File: src/rtl/axi_pattern_master.sv
// AXI4 pattern master: writes a generated pattern over C_NUM_BURSTS bursts,
// then reads it back and counts data mismatches and error responses.
module axi_pattern_master #(
  parameter int unsigned C_M_AXI_ADDR_WIDTH = 32,
  parameter int unsigned C_M_AXI_DATA_WIDTH = 32,
  parameter int unsigned C_BURST_LEN        = 16,
  parameter int unsigned C_NUM_BURSTS       = 64,
  parameter logic [C_M_AXI_ADDR_WIDTH-1:0] C_TARGET_BASE = 'h4000_0000
) (
  input  logic                            ACLK,
  input  logic                            ARESETN,
  input  logic                            INIT_AXI_TXN,
  input  logic [1:0]                      MODE,
  input  logic [31:0]                     SEED,
  output logic                            TXN_DONE,
  output logic                            ERROR,
  output logic [15:0]                     ERR_COUNT,
  output logic [C_M_AXI_ADDR_WIDTH-1:0]   ERR_ADDR,
  output logic [C_M_AXI_ADDR_WIDTH-1:0]   M_AXI_AWADDR,
  output logic [7:0]                      M_AXI_AWLEN,
  output logic [2:0]                      M_AXI_AWSIZE,
  output logic [1:0]                      M_AXI_AWBURST,
  output logic                            M_AXI_AWVALID,
  input  logic                            M_AXI_AWREADY,
  output logic [C_M_AXI_DATA_WIDTH-1:0]   M_AXI_WDATA,
  output logic [C_M_AXI_DATA_WIDTH/8-1:0] M_AXI_WSTRB,
  output logic                            M_AXI_WLAST,
  output logic                            M_AXI_WVALID,
  input  logic                            M_AXI_WREADY,
  input  logic [1:0]                      M_AXI_BRESP,
  input  logic                            M_AXI_BVALID,
  output logic                            M_AXI_BREADY,
  output logic [C_M_AXI_ADDR_WIDTH-1:0]   M_AXI_ARADDR,
  output logic [7:0]                      M_AXI_ARLEN,
  output logic [2:0]                      M_AXI_ARSIZE,
  output logic [1:0]                      M_AXI_ARBURST,
  output logic                            M_AXI_ARVALID,
  input  logic                            M_AXI_ARREADY,
  input  logic [C_M_AXI_DATA_WIDTH-1:0]   M_AXI_RDATA,
  input  logic [1:0]                      M_AXI_RRESP,
  input  logic                            M_AXI_RLAST,
  input  logic                            M_AXI_RVALID,
  output logic                            M_AXI_RREADY
);
  localparam int unsigned AW    = C_M_AXI_ADDR_WIDTH;
  localparam int unsigned BYTES = C_M_AXI_DATA_WIDTH / 8;
  localparam int unsigned LANES = C_M_AXI_DATA_WIDTH / 32;
  localparam logic [AW-1:0] BEAT_BYTES  = AW'(BYTES);
  localparam logic [AW-1:0] BURST_BYTES = AW'(C_BURST_LEN * BYTES);
  localparam logic [8:0]    LAST_BEAT   = 9'(C_BURST_LEN - 1);
  localparam logic [12:0]   LAST_BURST  = 13'(C_NUM_BURSTS - 1);
  localparam logic [31:0]   LFSR_TAPS   = 32'h8020_0003;

  typedef enum logic [2:0] {IDLE, WR_ADDR, WR_DATA, WR_RESP, RD_ADDR, RD_DATA, DONE} state_e;
  state_e state_q, state_d;

  logic          init_q, start;
  logic [1:0]    mode_q;
  logic [31:0]   seed_q, seed_eff, lfsr_q, lfsr_next, k_q;
  logic [8:0]    beat_q;
  logic [12:0]   burst_q;
  logic [AW-1:0] base_q, addr_q, lane_addr, err_at;
  logic          err_q;
  logic [15:0]   cnt_q;
  logic [AW-1:0] eaddr_q;
  logic [C_M_AXI_DATA_WIDTH-1:0] pattern;
  logic aw_hs, w_hs, b_hs, ar_hs, r_hs, beat_last, burst_last, err_ev, idle_like;

  assign start      = INIT_AXI_TXN & ~init_q;
  assign idle_like  = (state_q == IDLE) || (state_q == DONE);
  assign seed_eff   = (SEED == 32'd0) ? 32'd1 : SEED;
  assign lfsr_next  = lfsr_q[0] ? ((lfsr_q >> 1) ^ LFSR_TAPS) : (lfsr_q >> 1);
  assign beat_last  = (beat_q == LAST_BEAT);
  assign burst_last = (burst_q == LAST_BURST);

  assign aw_hs = M_AXI_AWVALID & M_AXI_AWREADY;
  assign w_hs  = M_AXI_WVALID  & M_AXI_WREADY;
  assign b_hs  = M_AXI_BREADY  & M_AXI_BVALID;
  assign ar_hs = M_AXI_ARVALID & M_AXI_ARREADY;
  assign r_hs  = M_AXI_RREADY  & M_AXI_RVALID;

  // A bad B response is attributed to the burst base, a bad R beat to its own address.
  assign err_ev = (b_hs & (M_AXI_BRESP != 2'b00)) |
                  (r_hs & ((M_AXI_RDATA != pattern) | (M_AXI_RRESP != 2'b00) |
                           (M_AXI_RLAST != beat_last)));
  assign err_at = b_hs ? base_q : addr_q;

  always_comb begin
    pattern   = '0;
    lane_addr = '0;
    for (int unsigned l = 0; l < LANES; l++) begin
      lane_addr = addr_q + AW'(l * 4);
      case (mode_q)
        2'd0:    pattern[l*32 +: 32] = k_q;
        2'd1:    pattern[l*32 +: 32] = 32'(lane_addr);
        2'd2:    pattern[l*32 +: 32] = lfsr_q;
        default: pattern[l*32 +: 32] = 32'd1 << k_q[4:0];
      endcase
    end
  end

  always_ff @(posedge ACLK or negedge ARESETN) begin
    if (!ARESETN) state_q <= IDLE;
    else          state_q <= state_d;
  end

  always_comb begin
    state_d = state_q;
    case (state_q)
      IDLE, DONE: if (start) state_d = WR_ADDR;
      WR_ADDR:    if (aw_hs) state_d = WR_DATA;
      WR_DATA:    if (w_hs && beat_last) state_d = WR_RESP;
      WR_RESP:    if (b_hs) state_d = burst_last ? RD_ADDR : WR_ADDR;
      RD_ADDR:    if (ar_hs) state_d = RD_DATA;
      RD_DATA:    if (r_hs && beat_last) state_d = burst_last ? DONE : RD_ADDR;
      default:    state_d = IDLE;
    endcase
  end

  always_comb begin
    M_AXI_AWVALID = 1'b0;
    M_AXI_WVALID  = 1'b0;
    M_AXI_WLAST   = 1'b0;
    M_AXI_BREADY  = 1'b0;
    M_AXI_ARVALID = 1'b0;
    M_AXI_RREADY  = 1'b0;
    TXN_DONE      = 1'b0;
    case (state_q)
      WR_ADDR: M_AXI_AWVALID = 1'b1;
      WR_DATA: begin
        M_AXI_WVALID = 1'b1;
        M_AXI_WLAST  = beat_last;
      end
      WR_RESP: M_AXI_BREADY  = 1'b1;
      RD_ADDR: M_AXI_ARVALID = 1'b1;
      RD_DATA: M_AXI_RREADY  = 1'b1;
      DONE:    TXN_DONE      = 1'b1;
      default: ;
    endcase
  end

  assign M_AXI_AWADDR  = base_q;
  assign M_AXI_ARADDR  = base_q;
  assign M_AXI_AWLEN   = 8'(C_BURST_LEN - 1);
  assign M_AXI_ARLEN   = 8'(C_BURST_LEN - 1);
  assign M_AXI_AWSIZE  = 3'($clog2(BYTES));
  assign M_AXI_ARSIZE  = 3'($clog2(BYTES));
  assign M_AXI_AWBURST = 2'b01;
  assign M_AXI_ARBURST = 2'b01;
  assign M_AXI_WSTRB   = '1;
  assign M_AXI_WDATA   = pattern;
  assign ERROR         = err_q;
  assign ERR_COUNT     = cnt_q;
  assign ERR_ADDR      = eaddr_q;

  always_ff @(posedge ACLK or negedge ARESETN) begin
    if (!ARESETN) begin
      init_q  <= 1'b0;
      mode_q  <= '0;
      seed_q  <= '0;
      lfsr_q  <= '0;
      k_q     <= '0;
      beat_q  <= '0;
      burst_q <= '0;
      base_q  <= '0;
      addr_q  <= '0;
      err_q   <= 1'b0;
      cnt_q   <= '0;
      eaddr_q <= '0;
    end else begin
      init_q <= INIT_AXI_TXN;
      if (start && idle_like) begin
        mode_q  <= MODE;
        seed_q  <= seed_eff;
        lfsr_q  <= seed_eff;
        k_q     <= '0;
        beat_q  <= '0;
        burst_q <= '0;
        base_q  <= C_TARGET_BASE;
        addr_q  <= C_TARGET_BASE;
        err_q   <= 1'b0;
        cnt_q   <= '0;
        eaddr_q <= '0;
      end else begin
        if (w_hs || r_hs) begin
          k_q    <= k_q + 32'd1;
          lfsr_q <= lfsr_next;
          addr_q <= addr_q + BEAT_BYTES;
          beat_q <= beat_last ? '0 : beat_q + 9'd1;
        end
        // After the last write burst the generator restarts for the read-back pass.
        if (b_hs) begin
          if (burst_last) begin
            burst_q <= '0;
            base_q  <= C_TARGET_BASE;
            addr_q  <= C_TARGET_BASE;
            k_q     <= '0;
            lfsr_q  <= seed_q;
          end else begin
            burst_q <= burst_q + 13'd1;
            base_q  <= base_q + BURST_BYTES;
          end
        end
        if (r_hs && beat_last) begin
          burst_q <= burst_last ? '0 : burst_q + 13'd1;
          base_q  <= base_q + BURST_BYTES;
        end
        if (err_ev) begin
          err_q <= 1'b1;
          if (!err_q)        eaddr_q <= err_at;
          if (cnt_q != '1)   cnt_q   <= cnt_q + 16'd1;
        end
      end
    end
  end
endmodule

File: config.mk
export PLATFORM = ihp-sg13g2
export DESIGN_NAME = axi_pattern_master
export DESIGN_NICKNAME = d
export VERILOG_FILES = /design/src/rtl/axi_pattern_master.sv
export SDC_FILE = /design/constraint.sdc
export NUM_CORES = 1
export LEC_CHECK = 0
export BUFFER_PORTS_ARGS = -buffer_cell sg13g2_buf_2
export CORE_MARGIN = 22
export CORE_UTILIZATION = 30
export DETAILED_ROUTE_END_ITERATION = 8
export SLEW_MARGIN = 10
export SYNTH_ARGS = -nofsm -noshare
export SYNTH_HDL_FRONTEND = slang
export SYNTH_SLANG_ARGS = --single-unit
File: constraint.sdc
create_clock -name ACLK -period 5.94 [get_ports ACLK]
set_input_delay 0.594 -clock ACLK [delete_from_list [all_inputs] [get_ports ACLK]]
set_output_delay 0.594 -clock ACLK [all_outputs]
set_load 0.05 [all_outputs]
File: ihp-sg13g2_excerpts/config.mk
# From ihp-sg13g2/config.mk (excerpt)
# A value set with ?= is a default, which the design's own settings replace.
export DONT_USE_CELLS += \
sg13g2_lgcp_1 \
sg13g2_sighold \
sg13g2_slgcp_1 \
sg13g2_dfrbp_2
export IO_PLACER_V ?= Metal2
export IO_PLACER_H ?= Metal3
export CORE_MARGIN ?= 17.5
export PLACE_DENSITY ?= 0.65
export MIN_ROUTING_LAYER    ?= Metal2
export MAX_ROUTING_LAYER    ?= Metal5
File: ihp-sg13g2_excerpts/tech.lef
# From ihp-sg13g2/lef/sg13g2_tech.lef (excerpt)
LAYER Metal2
  TYPE ROUTING ;
  DIRECTION VERTICAL ;
  PITCH 0.48 ;
  WIDTH 0.20 ;
END Metal2
LAYER Metal3
  TYPE ROUTING ;
  DIRECTION HORIZONTAL ;
  PITCH 0.42 ;
  WIDTH 0.20 ;
END Metal3
LAYER Metal4
  TYPE ROUTING ;
  DIRECTION VERTICAL ;
  PITCH 0.48 ;
  WIDTH 0.20 ;
END Metal4
LAYER Metal5
  TYPE ROUTING ;
  DIRECTION HORIZONTAL ;
  PITCH 0.42 ;
  WIDTH 0.20 ;
END Metal5
# From ihp-sg13g2/lef/sg13g2_stdcell.lef (excerpt)
SITE CoreSite
  CLASS CORE ;
  SIZE 0.48 BY 3.78 ;
END CoreSite
File: ihp-sg13g2_excerpts/setRC.tcl
# From ihp-sg13g2/setRC.tcl (excerpt)
# Resistance in kohm and capacitance in pF, per um of wire. Final timing uses extracted values instead.
set_layer_rc -layer Metal2 -resistance 2.53519E-03 -capacitance 1.69121E-04
set_layer_rc -layer Metal3 -resistance 1.54329E-03 -capacitance 1.82832E-04
set_layer_rc -layer Metal4 -resistance 6.31424E-04 -capacitance 1.66454E-04
set_layer_rc -layer Metal5 -resistance 6.84051E-04 -capacitance 8.57431E-05
set_wire_rc -signal -resistance 2.07259E-03 -capacitance 1.73072E-04
set_wire_rc -clock -resistance 2.48603E-03 -capacitance 1.44812E-04
File: ihp-sg13g2_excerpts/cells.lib
/* Excerpt of the cell library that the flow read, with its values unchanged. It holds, for a
   selection of cell families, the type with the most instances after synthesis (run 1). Some cells
   of the worst setup path after synthesis (run 1) are included. Delay tables are given for some
   arcs of that path, cut to the rows and columns near its slews and loads. Of an arc's conditions,
   only those that set its delay on the path are kept. Everything else is left out. */
/* ihp-sg13g2/lib/sg13g2_stdcell_typ_1p20V_25C.lib */
library (sg13g2_stdcell_typ_1p20V_25C) {
  delay_model : table_lookup;
  capacitive_load_unit (1,pf);
  leakage_power_unit : "1pW";
  time_unit : "1ns";
  voltage_unit : "1V";
  input_threshold_pct_fall : 50;
  input_threshold_pct_rise : 50;
  nom_temperature : 25;
  nom_voltage : 1.2;
  output_threshold_pct_fall : 50;
  output_threshold_pct_rise : 50;
  slew_lower_threshold_pct_fall : 20;
  slew_lower_threshold_pct_rise : 20;
  slew_upper_threshold_pct_fall : 80;
  slew_upper_threshold_pct_rise : 80;
  operating_conditions (sg13g2_stdcell_typ_1p20V_25C) {
    process : 1;
    temperature : 25;
    voltage : 1.2;
  }
  lu_table_template (TIMING_DELAY_7x7ds1) {
    variable_1 : input_net_transition;
    variable_2 : total_output_net_capacitance;
  }
  cell (sg13g2_a221oi_1) {
    area : 14.5152;
    pin (Y) {
      direction : "output";
      function : "!((A1*A2)+(B1*B2)+C1)";
      timing () {
        related_pin : "B1";
        timing_sense : negative_unate;
        timing_type : combinational;
        when : "(A1 * !A2 * B2 * !C1)";
        cell_fall (TIMING_DELAY_7x7ds1) {
          index_1 ("0.174, 0.3294");
          index_2 ("0.001, 0.0234, 0.039");
          values ( \
            "0.0973099, 0.22022, 0.288454", \
            "0.125271, 0.279726, 0.35872" \
          );
        }
      }
    }
    pin (A1) {
      direction : "input";
      capacitance : 0.00296655;
      rise_capacitance : 0.00294125;
      fall_capacitance : 0.00299185;
    }
    pin (A2) {
      direction : "input";
      capacitance : 0.00300247;
      rise_capacitance : 0.00305076;
      fall_capacitance : 0.00295419;
    }
    pin (B1) {
      direction : "input";
      capacitance : 0.00292453;
      rise_capacitance : 0.00291621;
      fall_capacitance : 0.00293285;
    }
    pin (B2) {
      direction : "input";
      capacitance : 0.00302059;
      rise_capacitance : 0.00308525;
      fall_capacitance : 0.00295594;
    }
    pin (C1) {
      direction : "input";
      capacitance : 0.0028559;
      rise_capacitance : 0.00293337;
      fall_capacitance : 0.00277843;
    }
  }
  cell (sg13g2_buf_1) {
    area : 7.2576;
    cell_leakage_power : 110.317;
    pin (X) {
      direction : "output";
      function : "A";
    }
    pin (A) {
      direction : "input";
      capacitance : 0.00226339;
      rise_capacitance : 0.00229273;
      fall_capacitance : 0.00223405;
    }
  }
  cell (sg13g2_buf_4) {
    area : 14.5152;
    pin (X) {
      direction : "output";
      function : "A";
      timing () {
        related_pin : "A";
        timing_sense : positive_unate;
        timing_type : combinational;
        cell_rise (TIMING_DELAY_7x7ds1) {
          index_1 ("0.0186, 0.0966, 0.174");
          index_2 ("0.001, 0.0936");
          values ( \
            "0.0708627, 0.146472", \
            "0.112562, 0.189354", \
            "0.142069, 0.221334" \
          );
        }
      }
    }
    pin (A) {
      direction : "input";
      capacitance : 0.00370215;
      rise_capacitance : 0.0038592;
      fall_capacitance : 0.00354511;
    }
  }
  cell (sg13g2_dfrbpq_1) {
    area : 48.9888;
    cell_leakage_power : 510.516;
    pin (Q) {
      direction : "output";
      function : "IQ";
    }
    pin (CLK) {
      direction : "input";
      capacitance : 0.00276968;
      rise_capacitance : 0.00296935;
      fall_capacitance : 0.00253673;
    }
    pin (D) {
      direction : "input";
      capacitance : 0.00141962;
      rise_capacitance : 0.00140953;
      fall_capacitance : 0.00142972;
    }
    pin (RESET_B) {
      direction : "input";
      capacitance : 0.00508666;
      rise_capacitance : 0.00509659;
      fall_capacitance : 0.00507838;
    }
    ff (IQ,IQN) {
      clear : "RESET_B'";
      clocked_on : "CLK";
      next_state : "D";
    }
  }
  cell (sg13g2_nor2_1) {
    area : 7.2576;
    cell_leakage_power : 82.9235;
    pin (Y) {
      direction : "output";
      function : "!(A+B)";
    }
    pin (A) {
      direction : "input";
      capacitance : 0.00304068;
      rise_capacitance : 0.00301218;
      fall_capacitance : 0.00306918;
    }
    pin (B) {
      direction : "input";
      capacitance : 0.00291906;
      rise_capacitance : 0.00299277;
      fall_capacitance : 0.00284534;
    }
  }
  cell (sg13g2_nor4_1) {
    area : 10.8864;
    pin (Y) {
      direction : "output";
      function : "!(A+B+C+D)";
      timing () {
        related_pin : "C";
        timing_sense : negative_unate;
        timing_type : combinational;
        cell_rise (TIMING_DELAY_7x7ds1) {
          index_1 ("0.0186, 0.0966");
          index_2 ("0.001, 0.0234");
          values ( \
            "0.0976314, 0.364548", \
            "0.121566, 0.390387" \
          );
        }
      }
    }
    pin (A) {
      direction : "input";
      capacitance : 0.00298675;
      rise_capacitance : 0.0029524;
      fall_capacitance : 0.00302109;
    }
    pin (B) {
      direction : "input";
      capacitance : 0.003003;
      rise_capacitance : 0.00299387;
      fall_capacitance : 0.00301212;
    }
    pin (C) {
      direction : "input";
      capacitance : 0.00297233;
      rise_capacitance : 0.00298617;
      fall_capacitance : 0.00295848;
    }
    pin (D) {
      direction : "input";
      capacitance : 0.00283259;
      rise_capacitance : 0.00292446;
      fall_capacitance : 0.00274073;
    }
  }
  cell (sg13g2_or4_1) {
    area : 14.5152;
    pin (X) {
      direction : "output";
      function : "(A+B+C+D)";
      timing () {
        related_pin : "A";
        timing_sense : positive_unate;
        timing_type : combinational;
        cell_fall (TIMING_DELAY_7x7ds1) {
          index_1 ("0.0186, 0.0966, 0.174");
          index_2 ("0.001, 0.0234");
          values ( \
            "0.186325, 0.273292", \
            "0.21251, 0.299456", \
            "0.231399, 0.318971" \
          );
        }
      }
    }
    pin (A) {
      direction : "input";
      capacitance : 0.00258785;
      rise_capacitance : 0.00260102;
      fall_capacitance : 0.00257468;
    }
    pin (B) {
      direction : "input";
      capacitance : 0.00249715;
      rise_capacitance : 0.00253225;
      fall_capacitance : 0.00246206;
    }
    pin (C) {
      direction : "input";
      capacitance : 0.00246439;
      rise_capacitance : 0.00251537;
      fall_capacitance : 0.00241342;
    }
    pin (D) {
      direction : "input";
      capacitance : 0.00238229;
      rise_capacitance : 0.00248657;
      fall_capacitance : 0.00227801;
    }
  }
}
; ---- Cells and area after synthesis (run 1), for the excerpt's cell types
[synth_cells_by_type]
columns = cell, count, area_um2
row1 = dfrbpq_1, 228, 11169.4
row2 = buf_1, 179, 1299.1
row3 = nor2_1, 168, 1219.3
row4 = a221oi_1, 35, 508.0
row5 = nor4_1, 28, 304.8
row6 = buf_4, 4, 58.1
row7 = or4_1, 3, 43.5
row8 = other types (29), 920, 9509.5
row9 = total, 1565, 24111.8

; ---- Cell delays on the worst setup path before layout (run 1)
; No wires, ideal clock.
[synth_launch]
kind = register to register
launch_clk_at_ns = 0.0000
[synth_arcs]
columns = cell, arc, edge_in_out, in_slew_ns, load_pF, arc_delay_ns
row1 = dfrbpq_1, CLK to Q, rise to rise, 0.0000, 0.0039, 0.1557
row2 = buf_4, A to X, rise to rise, 0.0281, 0.0202, 0.0917
row3 = buf_1, A to X, rise to rise, 0.0377, 0.0461, 0.1871
row4 = mux2_1, S to X, rise to fall, 0.1955, 0.0032, 0.2038
row5 = o21ai_1, A2 to Y, fall to rise, 0.0358, 0.0552, 0.4432
row6 = xor2_1, B to X, rise to fall, 0.5646, 0.0026, 0.1527
row7 = or4_1, A to X, fall to fall, 0.1152, 0.0030, 0.2246
row8 = nor4_1, C to Y, fall to rise, 0.0421, 0.0086, 0.1960
row9 = a221oi_1, B1 to Y, rise to fall, 0.2082, 0.0026, 0.1126
row10 = buf_2, A to X, fall to fall, 0.0892, 0.0196, 0.1194
row11 = and2_1, B to X, fall to fall, 0.0444, 0.0026, 0.0773
row12 = buf_2, A to X, fall to fall, 0.0210, 0.0108, 0.0753
row13 = buf_2, A to X, fall to fall, 0.0299, 0.0272, 0.1017
row14 = a21o_1, A1 to X, fall to fall, 0.0539, 0.0014, 0.1068
[synth_path_end]
arrival_ns = 2.2479
required_ns = 5.8210
setup_slack_ns = 3.5731

==> impl_metrics.csv, run 1 <==
group,metric,value,unit
status,outcome,"finished, final reports clean",
synth,synth_area_leaders,"dfrbpq_1 46%, buf_1 5.4%, nor2_1 5.1%",
cts,clock-sinks,228,
placement,gp_congestion,0.5363,
sta,rsz0062_at_grt,"no",
global_route,grt_pass1_vias,11609,
setup_path,reg2reg_depth,16,
finish,final_util,35.10,%
sta,tightestPinTransition,0.7719,ns
setup_path,cp.arrival,3.70,ns
pwr,power_density,230.3,mW/mm2
setup_path,start_kind,"register",
synth,yosys_warnings,1,
finish,final_cell_mix,"228 x dfrbpq_1, 218 x buf_2, 168 x nor2_1",
finish,final_nets,1889,
detailed_routing,wl_metal3,25.97,mm
sta,setup_violations,0,
finish,antenna_cells,0,
sta,fin_worst_skew,0.007205,ns
finish,syn_to_final_growth,15.29,%
pwr,p_sw,0.002022,W
synth,syn_area,0.02412,mm2
detailed_routing,drt_iter0_drc,708,
sta,maxSlewViolCount,0,
floorplanning,die_h,327.5,um
sta,finalCriticalPeriod,3.579,ns
pwr,comb_power_share,30.5,%
placement,place_ws,2.357,ns
worst_hold_path,hold_class,"register to register",
setup_path,required,6.06,ns
setup_path,cp_cell_sequence,"buf_1, buf_1, buf_1, buf_1, mux2_1, a22oi_1, nand3_1, a22oi_1, nand4_1, nor4_1, a22oi_1, nand2_1, buf_1, buf_1, buf_1, a221oi_1",
setup_path,critical_path.n_buffers_inverters,7,
cts,clk_pin_slew,0.02,ns
global_route,overflow,0,
sta,finalCritPeriodShare,60.26,%
synth,synth_top_cell_by_area,"dfrbpq_1",
finish,drive_gt1_share,14.62,%
sta,max_freq,0.2794,GHz
detailed_routing,vias,11725,
floorplanning,num_tap_cells,0,
cts,cts_tree,"built",
global_route,grt_usage,7.370,%
floorplanning,rows,74,
placement,dpl_cell_area,0.02593,mm2
cts,cts_made_buffers,38,
global_route,grt_max_degree,9,
setup_path,end_kind,"register",
cts,htree_levels,3,
sta,relSlewSlack,69.21,%
floorplanning,die_w,327.5,um
pwr,p_leak,3360,nW
setup_path,crit_type,"register to register",
synth,syn_avg_cell_area,15.41,um2
setup_path,crit_family,"buffers and inverters",
cts,cts-root-buf,"buf_16",
sta,setup_tns,0,ns
pwr,power.internal,0.004376,W
cts,cts_resized,0,
setup_path,slowest_delay,0.49,ns
pwr,clockPowerShare,23.4,%
floorplanning,core_area,0.07922,mm2
detailed_routing,viasPerCell,6.467,
job,cap_violations,0,
finish,fin_area,0.02780,mm2
cts,clockBufferDepth,3,
finish,layout_commonest_cell,"dfrbpq_1",
detailed_routing,ant_nets,0,
detailed_routing,wl_metal2,33.69,mm
synth,synth_cell_types,36,
global_route,grt_pass1_wl,90.53,mm
synth,netlist_instances,1565,
setup_path,critPathMostFrequentCell,"buf_1",
detailed_routing,route.detailed.wl_per_inst,34.11,um
floorplanning,ioPinCount,261,
pwr,p_seq_share,46.1,%
sta,drv_fanout,0,
detailed_routing,dr.pass1.iters,5,
setup_path,crit_cells,16,
placement,dp_hpwl,50.88,mm
detailed_routing,drc,0,
worst_hold_path,holdPathStages,2,
synth,seq_area_frac_synth,46.32,%
pwr,p_sw_share,31.59,%
pwr,peakVddDrop,3999,uV
placement,io_buffers,218,
global_route,grt_antenna_before_repair,0,
floorplanning,die-area,0.1073,mm2
setup_path,crit_slowest_cell,"nor4_1",
sta,finalHoldViolCount,0,
cts,worstSkewPairLatency,0.26,ns
sta,worst_slack,2.361,ns
detailed_routing,metal4WireLength,2.186,mm
cts,post-cts-setup-buffers,0,
synth,synth-seq-cells,228,
setup_path,crit_fanout,8,
synth,synth_top_area_share,46.32,%
floorplanning,initial_utilization,30.44,%
detailed_routing,routed_wirelength,61.84,mm
cts,cts_hold_buf,0,
==> state kept, by name, summed over array words and instances (netlist names) <==
| signal | flops |
|---|---|
| init_q | 1 |
| ERR_ADDR | 31 |
| addr_q | 30 |
| seed_q | 32 |
| lfsr_q | 32 |
| M_AXI_ARADDR | 26 |
| ERR_COUNT | 16 |
| beat_q | 9 |
| k_q | 32 |
| mode_q | 2 |
| ERROR | 1 |
| state_q | 3 |
| burst_q | 13 |
==> cells by family (layout without fill, tap and decap cells) <==
| kind of cell | Yosys count | in the layout | share of synthesized area (%) |
|---|---|---|---|
| flops | 228 | 228 | 46.32 |
| compound gates | 298 | 298 | 13.56 |
| xor+xnor | 113 | 113 | 6.803 |
| other cells | 2 | 42 | 0.06020 |
| mux | 53 | 53 | 4.154 |
| simple gates | 552 | 552 | 20.11 |
| buf+inv | 319 | 527 | 8.985 |
==> power groups by stage <==
stage | clock network [W] | registers, W | logic [W]
floorplan | 0 | 0.00307 | 0.00122
global placement | 0 | 0.00295 | 0.00192
detailed placement | 0 | 0.00296 | 0.00194
CTS | 0.00151 | 0.00295 | 0.00195
global route | 0.00156 | 0.00299 | 0.00211
finish | 0.00150 | 0.00295 | 0.00195
==> per-stage QoR <==
stage	hold slack (ns)	cells	total power, W
after floorplan	0.2744	1605	0.004289
after global placement	0.2889	1770	0.004870
after detailed placement	0.2932	1770	0.004905
after CTS	0.3013	1813	0.006407
after global routing	0.3132	1813	0.006664
final	0.3043	1813	0.006402
==> worst min-delay path: stages (launching register included) <==
cell,delay (ns)
dfrbpq_1,0.17
inv_1,0.04
o21ai_1,0.06
==> synthesized netlist by cell type <==
master / instances
a21o_1: 58
a21oi_1: 49
a21oi_2: 1
a221oi_1: 35
a22oi_1: 90
and2_1: 56
and3_1: 13
and4_1: 14
buf_1: 179
buf_2: 14
buf_4: 4
buf_8: 1
dfrbpq_1: 228
inv_1: 121
mux2_1: 51
mux4_1: 2
nand2_1: 100
nand2b_1: 27
nand3_1: 52
nand3b_1: 5
nand4_1: 33
nor2_1: 168
nor2b_1: 10
nor2b_2: 1
nor3_1: 18
nor3_2: 1
nor4_1: 28
nor4_2: 1
o21ai_1: 65
or2_1: 12
or3_1: 10
or4_1: 3
tiehi: 1
tielo: 1
xnor2_1: 56
xor2_1: 57
==> cell type report <==
cell class,instances,area [um2]
tie cells,42,304.8
fillers,5095,51410
flip-flops and latches,228,11170
clock inverters,2,14.52
multi-input cells,1016,10760
inverters,121,658.6
clock buffers,41,1860
repair buffers,363,3030
==> per-layer routing <==
metal | share of wire, % | GRT usage [%] | vias to the layer above
Metal5 | 0 | 0 | -
Metal4 | 3.5 | 0.2424 | 0
Metal3 | 42 | 11.15 | 307
Metal2 | 54 | 18.91 | 5533
Metal1 | - | - | 5885
==> path summary, 6_finish.rpt <==
check                                      start                        to  slack (ns)
max                        mode_q[1]$_DFFE_PN0P_  ERR_ADDR[17]$_DFFE_PN0P_        2.36
min in group asynchronous                ARESETN     beat_q[2]$_DFFE_PN0P_        0.78
max in group asynchronous                ARESETN  ERR_ADDR[11]$_DFFE_PN0P_        4.00
min reg2reg                seed_q[1]$_DFFE_PN0P_     seed_q[1]$_DFFE_PN0P_        0.30
max reg2reg                mode_q[1]$_DFFE_PN0P_  ERR_ADDR[17]$_DFFE_PN0P_        2.36
min                        seed_q[1]$_DFFE_PN0P_     seed_q[1]$_DFFE_PN0P_        0.30
No activity file was read; power rests on OpenSTA's default activity.
==> run 2: changes to the inputs <==
- ABC_AREA: unset -> 1
- clock period: 5.94 -> 3.07 ns (I/O delays scaled with it)
==> impl_metrics.csv, run 2 <==
group,metric,value,unit
synth,synth_top_area_share,50.20,%
setup_path,crit_fanout,8,
finish,final.fill_count,4673,
cts,worstSkewPairLatency,0.30,ns
detailed_routing,ant_nets,0,
finish,drive_gt1_share,16.13,%
cts,cts_tree,"built",
placement,gp_congestion,0.5264,
global_route,use_metal2,17.12,%
detailed_routing,viasPerCell,6.106,
finish,final_cell_mix,"298 x nand2_1, 229 x buf_2, 227 x dfrbpq_1",
sta,finalCritPeriodShare,91.57,%
sta,setup_violations,0,
pwr,clockPowerShare,22.1,%
cts,cts-root-buf,"buf_8",
placement,placed_cells,1855,
placement,dp_hpwl,49.14,mm
global_route,grt_pass1_vias,11633,
finish,regArea,0.01117,mm2
pwr,p_sw_share,32.94,%
synth,synth_area_leaders,"dfrbpq_1 50%, nand2_1 9.8%, nor2_1 5.7%",
cts,clock-sinks,228,
setup_path,required,3.25,ns
cts,clk_pin_slew,0.03,ns
sta,fin_worst_skew,0.01230,ns
floorplanning,die_w,316.3,um
global_route,grt_antenna_before_repair,0,
cts,htree_levels,3,
pwr,peakVddDrop,12780,uV
finish,syn_to_final_growth,18.72,%
floorplanning,die-area,0.1001,mm2
finish,multi_input_area,0.009134,mm2
cts,clockBufferDepth,3,
status,outcome,"finished, final reports clean",
global_route,overflow,0,
global_route,grt_use_metal4,0.05588,%
detailed_routing,drt_iter0_drc,646,
synth,syn_area,0.02225,mm2
synth,synth_top_cell_by_area,"dfrbpq_1",
sta,drv_fanout,0,
synth,synth_cell_types,36,
finish,finalNonFillerCells,1903,
synth,synth_commonest_cells,"300 x nand2_1, 228 x dfrbpq_1, 174 x nor2_1",
detailed_routing,dr.pass1.iters,4,
pwr,p_leak,3053,nW
setup_path,end_kind,"register",
sta,tightestPinTransition,0.5028,ns
synth,seq_area_frac_synth,50.20,%
floorplanning,die_h,316.3,um
floorplanning,num_tap_cells,0,
global_route,use_metal3,13.11,%
finish,final_nets,1980,
floorplanning,ioPinCount,261,
global_route,grt_max_degree,9,
setup_path,regToRegSetupSlack,0.26,ns
sta,setup_tns,0,ns
floorplanning,core_area,0.07304,mm2
finish,antenna_cells,0,
sta,finalCriticalPeriod,2.811,ns
detailed_routing,route.detailed.wl_per_inst,31.22,um
global_route,top_usage_layer,"Metal2",
global_route,grt_pass1_wl,85.46,mm
worst_hold_path,hold_class,"primary input to register",
cts,cts_made_buffers,38,
synth,syn_avg_cell_area,14.04,um2
sta,relSlewSlack,79.95,%
finish,reg_top3,"k_q x32, lfsr_q x32, seed_q x32",
detailed_routing,routed_wirelength,59.42,mm
finish,layout_commonest_cell,"nand2_1",
setup_path,crit_type,"register to register",
pwr,power.internal,0.008025,W
pwr,p_seq_share,48.1,%
placement,io_buffers,218,
synth,post-synth-top-count-cell,"nand2_1",
synth,ys.flop_type,"dfrbpq_1",
detailed_routing,vias,11620,
floorplanning,rows,71,
sta,finalHoldWorstSlack,0.1004,ns
synth,yosys_warnings,1,
placement,place_ws,0.04574,ns
pwr,p_sw,0.003944,W
synth,netlist_instances,1585,
sta,max_freq,0.3557,GHz
setup_path,start_kind,"register",
sta,worst_slack,0.2589,ns
pwr,power_density,453.3,mW/mm2
pwr,comb_power_share,29.8,%
floorplanning,initial_utilization,30.46,%
sta,maxSlewViolCount,0,
sta,finalHoldViolCount,0,
setup_path,cp.arrival,2.99,ns
synth,synth-seq-cells,228,
job,cap_violations,0,
detailed_routing,drc,0,
global_route,grt_usage,7.477,%
-- run 2: cell count changes after synthesis, sizes merged, moves of 39 or more --
cell and change:
a21o -53, a22oi -60, and2 -47, buf -58, inv +53, mux2 -49
nand2 +202, nor3 +94, o21ai +47, xnor2 -50, xor2 -39
-- run 2: power by group through the flow --
stage          Sequential [W]  Clock [W]  Combinational (W)
2_1_floorplan         0.00601          0            0.00203
6_report              0.00576    0.00265            0.00357
4_1_cts               0.00576    0.00267            0.00354
3_3_place_gp          0.00577          0            0.00349
5_1_grt               0.00584    0.00277            0.00384
3_5_place_dp          0.00579          0            0.00352
-- run 2: path summary, 6_finish.rpt --
path | startpoint | end | depth (start not counted)
min in group asynchronous | ARESETN | addr_q[8]$_DFF_PN0_ | 2
worst max-delay path | k_q[2]$_DFF_PN0_ | k_q[28]$_DFF_PN0_ | 17
worst min-delay path | INIT_AXI_TXN | init_q$_DFF_PN0_ | 1
worst max register to register | k_q[2]$_DFF_PN0_ | k_q[28]$_DFF_PN0_ | 17
max in group asynchronous | ARESETN | M_AXI_ARADDR[24]$_DFFE_PN0P_ | 5
worst min register to register | ERR_ADDR[17]$_DFFE_PN0P_ | ERR_ADDR[17]$_DFFE_PN0P_ | 2
-- run 2: area by class of cell --
class	instances	share of cell area (%)
inverters	174	3.613
multi-input cells	1041	34.58
clock inverters	1	0.04121
flip-flops and latches	228	42.29
repair buffers	376	12.03
tie cells	42	1.154
clock buffers	41	6.299
-- run 2: worst max-delay path, stage by stage (launching register included) --
cell and delay (ns):
dfrbpq_1 0.27, inv_1 0.18, nor3_2 0.24, nand4_1 0.21
nor3_2 0.13, nand4_1 0.21, nor3_2 0.14, nand4_1 0.21
nor3_2 0.17, nand4_1 0.13, buf_2 0.12, nor3_2 0.12
nand3_1 0.14, buf_1 0.12, nor2_2 0.09, nand3_1 0.11
nand2_1 0.05, a21oi_1 0.04
-- run 2: repair_timing --
| item | in CTS | in global routing |
|---|---|---|
| gates resized for setup | 0 | 16 |
| endpoints found under the setup margin | 0 | 45 |
| hold buffers | 0 | 0 |
| setup buffers | 0 | 6 |
-- run 2: through the flow --
stage                     util [%]  power, W  area [um2]
after floorplan                  -  0.008039       22540
after global placement       33.67  0.009255       24600
after detailed placement     33.70  0.009312       24620
after CTS                    36.00   0.01197       26290
after global routing         36.17   0.01245       26420
final                        36.17   0.01197       26420
-- run 2: cell families (layout without fill, tap and decap cells) --
logic type | count (synthesis) | in the layout | synth area share [%]
compound gates | 203 | 203 | 8.770
buf+inv | 314 | 592 | 9.011
flops | 228 | 228 | 50.20
xor+xnor | 24 | 24 | 1.566
mux | 2 | 2 | 0.1631
other cells | 2 | 42 | 0.06524
simple gates | 812 | 812 | 30.22
-- run 2: metal layers --
metal | vias up | wire length, um
Metal5 | - | 18
Metal4 | 4 | 1331
Metal3 | 232 | 28760
Metal2 | 5473 | 29310
Metal1 | 5911 | -
==> run 3: changes to the inputs <==
- GPL_TIMING_DRIVEN: unset -> 0
- PLACE_DENSITY: unset -> 0.56
==> impl_metrics.csv, run 3 (synthesized netlist as in run 2, its figures left out) <==
group,metric,value,unit
finish,antenna_cells,0,
pwr,p_sw,0.004104,W
finish,fin_area,0.02770,mm2
setup_path,crit_cells,18,
global_route,grt_max_degree,9,
detailed_routing,route.detailed.wl_per_inst,32.03,um
cts,worstSkewPairLatency,0.30,ns
detailed_routing,drt_iter0_drc,712,
floorplanning,die-area,0.1001,mm2
sta,setup_tns,0,ns
detailed_routing,wl_metal2,32.39,mm
pwr,power.internal,0.008239,W
pwr,comb_power_share,32.1,%
setup_path,critical_path.n_buffers_inverters,4,
sta,drv_fanout,0,
detailed_routing,drc,0,
setup_path,slowest_delay,0.27,ns
finish,reg_top3,"k_q x32, lfsr_q x32, seed_q x32",
setup_path,reg2reg_depth,18,
cts,clk_pin_slew,0.03,ns
detailed_routing,wl_metal3,31.03,mm
finish,final.fill_count,4726,
job,cap_violations,0,
status,outcome,"finished, final reports clean",
cts,cts_tree,"built",
sta,relSlewSlack,83.04,%
global_route,grt_usage,8.323,%
placement,gp_congestion,0.5260,
setup_path,start_kind,"register",
pwr,finalPower,0.01235,W
floorplanning,ioPinCount,261,
pwr,clockPowerShare,21.6,%
setup_path,critPathMostFrequentCell,"nand4_1",
sta,max_freq,0.3521,GHz
finish,regArea,0.01118,mm2
finish,layout_commonest_cell,"nand2_1",
floorplanning,rows,71,
setup_path,required,3.23,ns
setup_path,crit_slowest_cell,"nand4_1",
placement,dpl_cell_area,0.02527,mm2
floorplanning,initial_utilization,30.46,%
floorplanning,die_h,316.3,um
pwr,power_density,445.7,mW/mm2
floorplanning,die_w,316.3,um
setup_path,cp.arrival,3.00,ns
cts,htree_levels,3,
sta,finalHoldViolCount,0,
cts,clockBufferDepth,3,
detailed_routing,vias,12032,
floorplanning,core_area,0.07304,mm2
sta,maxSlewViolCount,0,
setup_path,end_kind,"register",
setup_path,crit_fanout,7,
setup_path,r2r-end,"ERR_ADDR[17]$_DFFE_PN0P_",
cts,cts_hold_buf,0,
setup_path,crit_type,"register to register",
pwr,p_leak,2972,nW
setup_path,r2r-start,"k_q[4]$_DFF_PN0_",
detailed_routing,routed_wirelength,65.15,mm
global_route,grt_antenna_before_repair,0,
worst_hold_path,holdPathStages,1,
cts,cts-root-buf,"buf_8",
pwr,p_sw_share,33.24,%
global_route,overflow,0,
sta,tightestPinTransition,0.4253,ns
setup_path,cp_cell_sequence,"inv_1, nor3_2, nand2_2, nand4_1, o21ai_1, a221oi_1, nand4_1, nor2_1, nand4_1, nor4_2, a21oi_2, nand2b_2, nand2_2, buf_2, buf_1, buf_1, nand2_1, o21ai_1",
setup_path,crit_family,"simple AND/OR/NAND/NOR gates",
pwr,peakVddDrop,9595,uV
detailed_routing,top_layer_used,"Metal5",
detailed_routing,dr.pass1.iters,5,
cts,clock-sinks,228,
detailed_routing,viasPerCell,5.915,
finish,final_nets,2111,
global_route,grt_pass1_vias,12467,
sta,fin_worst_skew,0.01351,ns
placement,io_buffers,218,
worst_hold_path,hold_class,"primary input to register",
worst_hold_path,hp-start,"INIT_AXI_TXN",
finish,final_cell_mix,"293 x nand2_1, 249 x buf_1, 234 x buf_2",
worst_hold_path,hold_end,"init_q$_DFF_PN0_",
placement,dp_hpwl,53.29,mm
finish,syn_to_final_growth,24.50,%
detailed_routing,ant_nets,0,
pwr,p_seq_share,46.3,%
sta,finalCriticalPeriod,2.840,ns
sta,finalHoldWorstSlack,0.1099,ns
finish,drive_gt1_share,17.60,%
finish,multi_input_area,0.009214,mm2
cts,cts_made_buffers,38,
sta,finalCritPeriodShare,92.51,%
floorplanning,num_tap_cells,0,
sta,setup_violations,0,
detailed_routing,metal4WireLength,1.581,mm
setup_path,regToRegSetupSlack,0.23,ns
global_route,grt_pass1_wl,94.22,mm
## run 3: changes by cell type in the layout (fill, tap and decap cells not counted), sizes merged
cell | previous run | this run
buf | 417 | 548
## run 3: worst max-delay path by stage
stage,startpoint,endpoint,slack (ns)
after floorplan,state_q[2]$_DFFE_PN0P_,k_q[31]$_DFF_PN0_,0.56
final,k_q[4]$_DFF_PN0_,ERR_ADDR[17]$_DFFE_PN0P_,0.23
after global placement,ARESETN,ERR_ADDR[23]$_DFFE_PN0P_,-0.50
after CTS,mode_q[1]$_DFFE_PN0P_,ERR_ADDR[3]$_DFFE_PN0P_,0.007
after detailed placement,mode_q[0]$_DFFE_PN0P_,ERR_ADDR[9]$_DFFE_PN0P_,-0.71
after global routing,k_q[4]$_DFF_PN0_,ERR_ADDR[15]$_DFFE_PN0P_,-0.02
## run 3: per-stage QoR
step	cells	utilization, %	setup slack (ns)
3_3_place_gp	1843	33.57	-0.4980
6_report	2034	37.92	0.2299
3_5_place_dp	1946	34.59	-0.7127
5_1_grt	2034	37.92	-0.01828
4_1_cts	1999	37.21	0.007090
2_1_floorplan	1625	-	0.5630
## run 3: timing repair
action / 4_1_cts / 5_1_grt
resized for setup: 37 / 60
pin swaps: 16 / 39
endpoints found under the setup margin: 57 / 97
setup buffers: 12 / 36
## run 3: area by class of cell
type	count	area share, %
timing repair buffer	369	11.85
buffer	138	3.858
clock inverter	1	0.03930
clock buffer	41	6.006
tie	42	1.100
multi-input combinational	1041	33.26
inverter	174	3.530
sequential	228	40.36
## run 3: power groups by stage
stage          clock network [W]  logic (W)  registers, W
6_report                 0.00267    0.00396       0.00572
5_1_grt                  0.00279    0.00428       0.00580
4_1_cts                  0.00268    0.00380       0.00570
3_3_place_gp                   0    0.00358       0.00575
2_1_floorplan                  0    0.00203       0.00601
3_5_place_dp                   0    0.00373       0.00573
## run 3: layer usage
| metal | vias to the layer above | global-route usage (%) |
|---|---|---|
| Metal2 | 5625 | 19.15 |
| Metal4 | 8 | 0.1848 |
| Metal1 | 6173 | - |
| Metal5 | - | 0.03792 |
| Metal3 | 226 | 14.38 |
## run 3: worst register-to-register path, stage delays in order (launching register included)
cell and delay (ns):
dfrbpq_1 0.24, inv_1 0.08, nor3_2 0.23, nand2_2 0.10
nand4_1 0.10, o21ai_1 0.18, a221oi_1 0.15, nand4_1 0.27
nor2_1 0.11, nand4_1 0.22, nor4_2 0.26, a21oi_2 0.15
nand2b_2 0.16, nand2_2 0.12, buf_2 0.11, buf_1 0.07
buf_1 0.07, nand2_1 0.05, o21ai_1 0.04
